==> src/rtl/adc_spi_sampler.sv <==
// ADC128S022 front end: continuous single-channel conversion, 16-bit frame deserialiser,
// optional box-car averaging, and a held 12-bit result for the thermometer comparator.
//
// state      | meaning
// -----------+---------------------------------------------------------------
// S_IDLE     | cs_n high, sclk high; waits for enable
// S_CS_SETUP | cs_n low, sclk high for CLK_DIV cycles before the first fall
// S_SHIFT    | 16 slots, each a low phase then a high phase of CLK_DIV cycles
// S_CS_HOLD  | cs_n low, sclk high for CLK_DIV cycles after the last rise
// S_GAP      | cs_n high for GAP_CYCLES, then next frame or back to idle
module adc_spi_sampler #(
   parameter int CLK_DIV    = 25,
   parameter int CHANNEL    = 0,
   parameter int AVG_LOG2   = 2,
   parameter int GAP_CYCLES = 16
) (
   input  logic        clk,
   input  logic        rst,
   input  logic        enable,
   output logic        adc_cs_n,
   output logic        adc_sclk,
   output logic        adc_din,
   input  logic        adc_miso,
   output logic [11:0] adc_dout,
   output logic        adc_valid
);

   typedef enum logic [2:0] {
      S_IDLE,
      S_CS_SETUP,
      S_SHIFT,
      S_CS_HOLD,
      S_GAP
   } state_t;

   localparam int TMR_MAX = (CLK_DIV > GAP_CYCLES) ? CLK_DIV : GAP_CYCLES;
   localparam int TMR_W   = $clog2(TMR_MAX + 1);
   localparam int ACC_W   = 12 + AVG_LOG2;
   localparam int CNT_W   = AVG_LOG2 + 1;

   localparam logic [TMR_W-1:0] DIV_LOAD = TMR_W'(CLK_DIV - 1);
   localparam logic [TMR_W-1:0] GAP_LOAD = TMR_W'(GAP_CYCLES - 1);
   localparam logic [TMR_W-1:0] TMR_ONE  = TMR_W'(1);
   localparam logic [CNT_W-1:0] CNT_LAST = CNT_W'((1 << AVG_LOG2) - 1);
   localparam logic [CNT_W-1:0] CNT_ONE  = CNT_W'(1);
   localparam logic [15:0]      DIN_WORD = {2'b00, 3'(CHANNEL), 11'd0};

   state_t             state, state_nxt;
   logic [TMR_W-1:0]   tmr, tmr_nxt, tmr_dec;
   logic [3:0]         slot, slot_nxt;
   logic               hi_phase, hi_nxt;

   logic               cs_n_d, sclk_d, din_d;
   logic               sample_en, frame_done;

   logic [11:0]        shreg;
   logic [ACC_W-1:0]   acc, sum;
   logic [CNT_W-1:0]   cnt;
   logic               primed;

   assign tmr_dec = tmr - TMR_ONE;
   assign sum     = acc + ACC_W'(shreg);

   always_ff @(posedge clk) begin
      if (rst) begin
         state    <= S_IDLE;
         tmr      <= '0;
         slot     <= '0;
         hi_phase <= 1'b0;
      end else begin
         state    <= state_nxt;
         tmr      <= tmr_nxt;
         slot     <= slot_nxt;
         hi_phase <= hi_nxt;
      end
   end

   always_comb begin
      state_nxt = state;
      tmr_nxt   = tmr;
      slot_nxt  = slot;
      hi_nxt    = hi_phase;
      case (state)
         S_IDLE: begin
            if (enable) begin
               state_nxt = S_CS_SETUP;
               tmr_nxt   = DIV_LOAD;
            end
         end
         S_CS_SETUP: begin
            if (tmr == '0) begin
               state_nxt = S_SHIFT;
               tmr_nxt   = DIV_LOAD;
               slot_nxt  = '0;
               hi_nxt    = 1'b0;
            end else begin
               tmr_nxt = tmr_dec;
            end
         end
         S_SHIFT: begin
            if (tmr == '0) begin
               tmr_nxt = DIV_LOAD;
               if (!hi_phase) begin
                  hi_nxt = 1'b1;
               end else if (slot == 4'd15) begin
                  state_nxt = S_CS_HOLD;
               end else begin
                  slot_nxt = slot + 4'd1;
                  hi_nxt   = 1'b0;
               end
            end else begin
               tmr_nxt = tmr_dec;
            end
         end
         S_CS_HOLD: begin
            if (tmr == '0) begin
               state_nxt = S_GAP;
               tmr_nxt   = GAP_LOAD;
            end else begin
               tmr_nxt = tmr_dec;
            end
         end
         S_GAP: begin
            if (tmr == '0) begin
               if (enable) begin
                  state_nxt = S_CS_SETUP;
                  tmr_nxt   = DIV_LOAD;
               end else begin
                  state_nxt = S_IDLE;
               end
            end else begin
               tmr_nxt = tmr_dec;
            end
         end
         default: state_nxt = S_IDLE;
      endcase
   end

   // Bus pins are decoded from the next state so the registered pins line up with the state
   always_comb begin
      cs_n_d     = 1'b1;
      sclk_d     = 1'b1;
      din_d      = 1'b0;
      sample_en  = (state == S_SHIFT) && !hi_phase && (tmr == '0);
      frame_done = (state == S_CS_HOLD) && (tmr == '0);
      case (state_nxt)
         S_CS_SETUP, S_CS_HOLD: cs_n_d = 1'b0;
         S_SHIFT: begin
            cs_n_d = 1'b0;
            sclk_d = hi_nxt;
            din_d  = DIN_WORD[4'd15 - slot_nxt];
         end
         default: ;
      endcase
   end

   // A 12-bit shifter fed all 16 slots naturally drops the four leading zero bits
   always_ff @(posedge clk) begin
      if (rst) begin
         adc_cs_n  <= 1'b1;
         adc_sclk  <= 1'b1;
         adc_din   <= 1'b0;
         adc_dout  <= 12'd4095;
         adc_valid <= 1'b0;
         shreg     <= '0;
         acc       <= '0;
         cnt       <= '0;
         primed    <= 1'b0;
      end else begin
         adc_cs_n  <= cs_n_d;
         adc_sclk  <= sclk_d;
         adc_din   <= din_d;
         adc_valid <= 1'b0;
         if (sample_en) begin
            shreg <= {shreg[10:0], adc_miso};
         end
         if (state == S_IDLE) begin
            acc    <= '0;
            cnt    <= '0;
            primed <= 1'b0;
         end else if (frame_done) begin
            if (!primed) begin
               primed <= 1'b1;
            end else if (cnt == CNT_LAST) begin
               adc_dout  <= 12'(sum >> AVG_LOG2);
               adc_valid <= 1'b1;
               acc       <= '0;
               cnt       <= '0;
            end else begin
               acc <= sum;
               cnt <= cnt + CNT_ONE;
            end
         end
      end
   end

endmodule

==> config.mk <==
export PLATFORM = ihp-sg13g2
export DESIGN_NAME = adc_spi_sampler
export DESIGN_NICKNAME = d
export VERILOG_FILES = /design/src/rtl/adc_spi_sampler.sv
export SDC_FILE = /design/constraint.sdc
export NUM_CORES = 1
export LEC_CHECK = 0
export ABC_AREA = 1
export BUFFER_PORTS_ARGS = -buffer_cell sg13g2_buf_4
export CORE_MARGIN = 24
export CORE_UTILIZATION = 60
export DETAILED_ROUTE_END_ITERATION = 8
export GPL_TIMING_DRIVEN = 0
export PLACE_DENSITY = 0.82
export SYNTH_ARGS = -nofsm -noshare
export SYNTH_HDL_FRONTEND = slang
export SYNTH_SLANG_ARGS = --single-unit
==> constraint.sdc <==
create_clock -name clk -period 1.8 [get_ports clk]
set_clock_uncertainty 0.15 [all_clocks]
set_input_delay 0.36 -clock clk [delete_from_list [all_inputs] [get_ports clk]]
set_output_delay 0.36 -clock clk [all_outputs]
set_load 0.005 [all_outputs]
Word-level counts from Yosys, hierarchy flattened
Memory sizes are Yosys's and may differ from the RTL's. A register that Yosys moved wholly into a read port is not among the register bits. Cells that the tools add are included.

Bits in read-only memories: 16. Memories: 1. Register bits: 58.

Equality and inequality tests: 9. Muxes and demuxes: 28. Add/subtract/negate cells: 5. Reduce and logical (&&, ||, !) cells: 14. Bitwise gates (word level): 4.

Memories: (no name shown) (words 16, width 1, rd ports 1, clocked after Yosys merged registers in 1, write ports 0, RTL line 151) `din_d = DIN_WORD[4'd15 - slot_nxt];`.

Operators with widths (count): 2-to-1 mux 3 bit (8); 2-to-1 mux 5 bit (4); case mux 5 bit (4 select lines) (1); 2-to-1 mux 4 bit (4); equality test 3 x 2 -> 1 bit, second input constant (5); case mux 3 bit (5 select lines) (1); adder 14 x 12 -> 14 bit (1); 2-to-1 mux 14 bit (1); case mux 4 bit (2 select lines) (1); 2-to-1 mux 1 bit (7); equality test 3 x 1 -> 1 bit, second input constant (2); OR reduction 2 bit (3); zero test 5 bit (1); subtractor 5 x 1 -> 5 bit, second input constant (1); adder 4 x 1 -> 4 bit, second input constant (1); equality test 4 bit, second input constant (1); inverter 1 bit (4); AND reduction 4 bit (1); nonzero test 4 bit (1); OR reduction 4 bit (1); subtractor 4 bit, first input constant (1); adder 3 x 1 -> 3 bit, second input constant (1); equality test 3 bit, second input constant (1); logical AND 1 bit (3); other kinds (5) (5).

Depth between registers and ports, before layout
Gate-level depths: netlist of the first run.

Word-level depth: 8. Gate-level depth with buffers: 20. Depth with buffers taken out: 20.

Worst setup path after synthesis of the first run
Ideal clock, no wire load.

Path type: reg-to-reg. Start point: register shreg[0]. End point: register acc[13]. Clock period less this slack: 1.605 ns. Arrival time: 1.329 ns. Path slack: 0.195 ns. Data required time: 1.524 ns. Cell stages (with the launch flop): 21. Library setup time: 0.126 ns. Path buffers: 0. Cell sequence: dfrbpq_1 -> nand2_2 -> o21ai_1 -> nand2_1 -> nand2_2 -> nand2_2 -> nand2_2 -> nand2_2 -> nand2_2 -> nand2_2 -> nand2_2 -> nand3_1 -> nand2_2 -> nand2_2 -> nand2_2 -> nand2_2 -> nand2_2 -> nand2_2 -> nand2_2 -> nand3_1 -> a21oi_1.

Cells in the longest elaborated chain, start to end: 2.

Ends and longest elaborated chain: from (decl) (RTL line 56) `logic [11:0] shreg;`; from (signal assigned) (RTL line 175) `shreg <= {shreg[10:0], adc_miso};`; adder 14 x 12 -> 14 bit (RTL line 62) `assign sum = acc + ACC_W'(shreg);`; 2-to-1 mux 14 bit (RTL line 184) `end else if (cnt == CNT_LAST) begin`; to (signal assigned) (RTL line 190) `acc <= sum;`; to (decl) (RTL line 57) `logic [ACC_W-1:0] acc, sum;`.

Every way passes these cells. A chain may end at the register's enable or synchronous reset.

Worst setup path in the final report of the first run
Start point: register shreg[0]. End point: register acc[11].

The elaborated chain is that of the path after synthesis.

==> results of run 1 <==
[sequential cells by signal, indices dropped and copies added, names as in the netlist]
signal and cells:
state 3, slot 4, adc_dout 12, hi_phase 1, shreg 12, acc 14, adc_cs_n 1, adc_valid 1
cnt 3, adc_sclk 1, tmr 5, primed 1
[through the flow]
stage                     worst slack (ns)  cells  hold slack [ns]  cell area [µm²]
after global routing                -0.232    517           0.0388             6960
after global placement             -0.0499    454            0.117             6170
after detailed placement            -0.193    464            0.118             6240
after floorplan                      0.195    437            0.107             5920
after CTS                          0.00664    506           0.0412             6830
final                              -0.0842    517           0.0537             6960
[layer usage]
metal / vias to the layer above / global-route usage [%]
Metal5: - / 0
Metal2: 1222 / 17.4
Metal3: 88 / 10.8
Metal1: 1469 / -
Metal4: 2 / 0.936
[cell families after synthesis]
logic type	after synthesis	synth area share [%]
AOI/OAI and AO/OA	85	14.1
xor gates and xnor gates	13	3.43
buffers and inverters	60	6.55
DFF	58	51.6
other	2	0.264
and+or+nand+nor	162	24.1
[final cells by class]
| cell class | count | area, µm² |
|---|---|---|
| multi-input combinational | 260 | 2320 |
| buffer | 13 | 99.8 |
| inverter | 47 | 270 |
| sequential | 58 | 2850 |
| clock buffer | 17 | 392 |
| timing repair buffer | 57 | 568 |
| fill | 363 | 1700 |
| tie | 59 | 428 |
| clock inverter | 6 | 32.7 |
[power by group through the flow]
stage | Sequential, mW | Clock (mW) | Combinational [mW]
2_1_floorplan | 1.92 | 0 | 0.375
3_3_place_gp | 1.93 | 0 | 0.477
3_5_place_dp | 1.93 | 0 | 0.502
4_1_cts | 1.92 | 1.07 | 0.529
5_1_grt | 1.93 | 1.13 | 0.674
6_report | 1.92 | 1.05 | 0.600
[cell usage after synthesis, drive strengths merged]
| library cell | instances | area, µm² |
|---|---|---|
| nand2 | 96 | 755 |
| dfrbpq | 58 | 2840 |
| a21oi | 57 | 517 |
| inv | 47 | 261 |
| nor2 | 29 | 225 |
| o21ai | 26 | 236 |
| buf | 13 | 99.8 |
| nand3 | 13 | 118 |
| nor2b | 8 | 72.6 |
| nor3 | 8 | 72.6 |
| xor2 | 7 | 102 |
| xnor2 | 6 | 87.1 |
| nand2b | 5 | 50.8 |
| a22oi | 2 | 21.7 |
| nand3b | 1 | 12.7 |
| nand4 | 1 | 10.9 |
| nor4 | 1 | 10.9 |
| tiehi | 1 | 7.26 |
| tielo | 1 | 7.26 |
[final timing paths]
path                            cells past startpoint       end  slack, ns
worst max-delay path                               19   acc[11]      -0.08
worst min-delay path                                3  shreg[0]       0.05
worst min register to register                      1    cnt[2]       0.13
worst max register to register                     19   acc[11]      -0.08
[critical path: stages, from the launching register on]
cell      delay [ns]
dfrbpq_2        0.20
nand2_2         0.08
o21ai_1         0.14
buf_1           0.11
nand2_2         0.05
nand2_2         0.05
nand2_2         0.05
nand2_2         0.05
nand2_2         0.05
nand2_2         0.05
nand2_2         0.06
nand2_2         0.04
nand3_1         0.14
nand3_1         0.09
nand3_1         0.12
nand2b_2        0.06
nand2_2         0.05
nand2_2         0.03
nand3_1         0.08
a21oi_1         0.10
[cell usage in the layout, fill, tap and decap left out, types with 2 or more instances in the layout]
master / synthesis / layout
a21oi_1: 57 / 57
a22oi_1: 2 / 2
buf_1: 10 / 45
buf_2: 3 / 4
buf_4: 0 / 22
buf_8: 0 / 16
dfrbpq_1: 58 / 55
dfrbpq_2: 0 / 3
inv_1: 44 / 49
inv_2: 3 / 2
inv_4: 0 / 2
nand2_1: 80 / 75
nand2_2: 16 / 21
nand2b_1: 4 / 4
nand3_1: 13 / 13
nor2_1: 25 / 23
nor2_2: 4 / 6
nor2b_1: 8 / 8
nor3_1: 8 / 7
o21ai_1: 26 / 26
tiehi: 1 / 58
xnor2_1: 6 / 6
xor2_1: 7 / 7
[repair_timing]
item | 4_1_cts | 5_1_grt
gates resized for setup | 6 | 17
pin swaps | 5 | 12
setup buffers | 19 | 18
endpoints found under the setup margin | 31 | 41
==> flow_summary.yaml, run 1 <==
critical_path:
  setup.worst_path.start: "shreg[0]"
  regToRegStartpoint: "shreg[0]"
  critPathCaptureType: "register"
  crit_arrival_ns: 1.93
  cp_max_fo: 4
  criticalPathCategory: "reg -> reg"
  startpoint_type: "register"
  required_ns: 1.85
detailed_routing:
  route.metal4.wl_um: 457
  initialDrtViolationCount: 164
  vias: 2781
  ant_nets: 0
  metal2_length_mm: 5.43
  firstDrtPassIters: 4
  top_layer: "Metal5"
  wl_per_cell_um: 19.7
  wirelength_mm: 10.2
  drc: 0
  via_per_inst: 5.38
  wl_metal3_mm: 4.27
synth:
  syn_avg_cell_area_um2: 14.5
  synth.distinct_cells: 24
  netlist_instances: 380
  synth_seq_area_share_pct: 51.6
  ys.warnings.count: 1
  syn-cell-area_um2: 5510
  synth_seq_cells: 58
timing:
  rsz0062_at_grt: "yes"
  tightestPinTransition_ns: 0.335
  worst_slack_ns: -0.0842
  finalSetupViolations: 7
  slew_headroom_pct: 86.6
  drv_slew: 0
  fin_crit_ns: 1.88
  fmax_mhz: 531
  hold_violations: 0
  drv_fanout: 1
  post-route-period-util_pct: 105
  final.setup.tns_ns: -0.285
power:
  p_seq_share_pct: 53.7
  switching_share_pct: 23.3
  power.switching_mw: 0.833
  p_clk_share_pct: 29.5
  p_int_mw: 2.74
  power.ir.vdd_worst_uv: 3760
  p_per_area_nw_per_um2: 513
  pwr-share-comb_pct: 16.8
  power_leakage_nw: 146
  finalPower_mw: 3.57
outcome:
  violations: "fanout limit, setup timing"
  status: "finished with violations"
clock_tree:
  holdBufCountCts: 0
  cts_tree: "built"
  cts_buffers: 17
  clock_latency_ns: 0.33
  clkTransAtPathRegs_ns: 0.03
  ctsLongestPathBuffers: 2
  cts.sinks: 58
  cts_root_buffer: "buf_4"
  ctsHtreeMaxLevel: 4
finish:
  layout-drive-gt1-share_pct: 15.1
  fin_util_pct: 80.3
  antennaDiodeCount: 0
  area_delta_synth_final_pct: 26.4
  fin_nets: 517
flow_run:
  max-cap-violations: 0
die:
  taps: 0
  core_area_um2: 8670
  pin_count: 20
  dieArea_um2: 20700
  rows: 24
  start_util_pct: 63.6
  die_x_um: 144
  die_y_um: 144
global_routing:
  grt_pass1_vias: 2695
  antenna_found_initial: 0
  grt_max_degree: 17
  grtUsageTotal_pct: 7.08
  grt-ovfl-total: 0
  grt_pass1_wl_mm: 15.9
hold_path:
  hold_class: "in -> reg"
  hp-start: "adc_miso"
placed_design:
  gp_congestion: 0.463
  port_buffers: 17
  dp.final_hpwl_mm: 7.14
Power figures use the tool's default switching activity.
==> run 2, diff against run 1 <==
CORE_MARGIN = 35   (was 24)
GPL_ROUTABILITY_DRIVEN = 0   (was unset)
clock period = 2.3 ns   (was 1.8 ns; I/O delays follow)
==> run 2 against run 1 <==
Against the previous run:
- the flow finishes with violations (fanout limit)
- register-to-register slack improved by 0.34 ns
- power shrank 24%
- sequential cell count unchanged
- critical path depth decreased by 4
- sequential share of layout area is 1.7 points higher
- maximum frequency down 7.7%
- via count fell by 5.4%
- die area increased by 33%
- non-clock buffer count down 30
- count of clock-buffer cells in the layout unchanged
==> flow_summary.yaml, run 2 (synthesis gave the netlist of run 1 again) <==
placed_design:
  dpl-instance-area_um2: 6240
  pre_cts_ws_ns: 0.276
  port_buffers: 17
  dp.final_hpwl_mm: 7.53
finish:
  reg_top3: "acc x14, adc_dout x12, shreg x12"
  most-common-layout-cells: "nand2_1 (79), dfrbpq_1 (58), tiehi (58)"
  fin_nets: 487
  antennaDiodeCount: 0
  layout-drive-gt1-share_pct: 12.7
  fin_util_pct: 77.0
  regMostFlops: "acc"
  postLayoutCellArea_um2: 6670
  area_delta_synth_final_pct: 21.1
  fillers: 407
  final_common_cell: "nand2_1"
  largest_register_ffs: 14
critical_path:
  reg2reg_depth: 15
  crit_chain: "nor2_2, nand2_1, nor2_1, inv_1, nor2_2, inv_2, nor2_1, inv_1, nor2_2, inv_2, nor2_2, buf_2, buf_1, nand2_1, a21oi_1"
  cp_common_cell: "nor2_2"
  startpoint_type: "register"
  cp_top_family: "simple AND/OR/NAND/NOR gates"
  cp_max_fo: 8
  criticalPathCategory: "reg -> reg"
  crit_arrival_ns: 2.09
  cp.depth: 15
  crit_buf_inv: 6
  r2r_end: "acc[5]"
  critPathCapture: "acc[5]"
  setup.worst_path.start: "tmr[0]"
  critPathSlowestCell: "dfrbpq_1"
  ff2ff_setup_slack_ns: 0.26
  critPathMaxStageDelay_ns: 0.20
  regToRegStartpoint: "tmr[0]"
  required_ns: 2.34
  critPathCaptureType: "register"
flow_run:
  max-cap-violations: 0
timing:
  drv_fanout: 1
  tightestPinTransition_ns: 0.349
  slew_headroom_pct: 86.1
  rsz0062_at_grt: "no"
  drv_slew: 0
  hold_violations: 0
  final.setup.tns_ns: 0
  fin_crit_ns: 2.04
  finalSetupViolations: 0
  post-route-period-util_pct: 88.7
  fmax_mhz: 490
  worst_slack_ns: 0.259
global_routing:
  grt_pass1_vias: 2631
  grt_pass1_wl_mm: 16.2
  grt-ovfl-total: 0
  antenna_found_initial: 0
  grtUsageTotal_pct: 5.01
  grt_max_degree: 17
die:
  core_area_um2: 8670
  die_y_um: 166
  rows: 24
  taps: 0
  pin_count: 20
  die_x_um: 166
  dieArea_um2: 27500
  start_util_pct: 63.6
clock_tree:
  holdBufCountCts: 0
  post_cts.repair.setup_buffers: 0
  clock_latency_ns: 0.33
  cts_root_buffer: "buf_4"
  cts_tree: "built"
  cts_buffers: 17
  ctsLongestPathBuffers: 2
  clkTransAtPathRegs_ns: 0.03
  ctsHtreeMaxLevel: 4
  cts.sinks: 58
hold_path:
  hold_class: "reg -> reg"
outcome:
  status: "finished with violations"
  violations: "fanout limit"
detailed_routing:
  via_per_inst: 5.40
  top_layer: "Metal4"
  metal2_length_mm: 5.07
  wirelength_mm: 9.68
  ant_nets: 0
  vias: 2630
  wl_metal3_mm: 4.26
  wl_per_cell_um: 19.9
  initialDrtViolationCount: 194
  route.metal4.wl_um: 350
  firstDrtPassIters: 4
  drc: 0
power:
  power.ir.vdd_worst_uv: 5680
  p_per_area_nw_per_um2: 409
  finalPower_mw: 2.73
  power_leakage_nw: 155
run 2: changes by cell type in the layout (fill, tap and decap cells not counted), sizes merged:
cell  change
buf      -30
run 2: layout make-up:
cell class | instances | area (µm²) | area share [%]
Inverter | 47 | 261 | 3.92
Multi-Input combinational cell | 260 | 2300 | 34.4
Buffer | 13 | 99.8 | 1.50
Sequential cell | 58 | 2840 | 42.6
Tie cell | 59 | 428 | 6.42
Clock buffer | 17 | 392 | 5.88
Clock inverter | 6 | 32.7 | 0.490
Timing Repair Buffer | 27 | 319 | 4.79
run 2: how the worst min path moves through the flow:
stage,slack (ns),endpoint,start,cells after the start
6_report,0.12,cnt[2],cnt[2],1
5_1_grt,0.13,shreg[0],adc_miso,3
4_1_cts,0.13,cnt[2],cnt[2],1
3_5_place_dp,0.12,cnt[2],cnt[2],1
3_3_place_gp,0.12,cnt[2],cnt[2],1
2_1_floorplan,0.11,cnt[2],cnt[2],1
run 2: per-stage QoR:
step | hold slack [ns] | cells
2_1_floorplan | 0.107 | 437
3_3_place_gp | 0.117 | 454
3_5_place_dp | 0.119 | 464
4_1_cts | 0.130 | 487
5_1_grt | 0.134 | 487
6_report | 0.125 | 487
run 2: repair_timing:
item                                    CTS  global route
hold endpoints to repair                  0             0
resized for setup                         0             1
endpoints found under the setup margin    0             1
run 2: report_power, final:
part	switching [mW]	total (mW)	internal, mW
Clock	0.297	0.827	0.530
Sequential	0.0435	1.50	1.46
Combinational	0.282	0.404	0.122
Total	0.622	2.73	2.11
run 2: routing by layer:
metal / vias up / GRT usage, %
Metal5: - / 0
Metal4: 0 / 0
Metal3: 68 / 7.88
Metal2: 1152 / 12.7
Metal1: 1410 / -
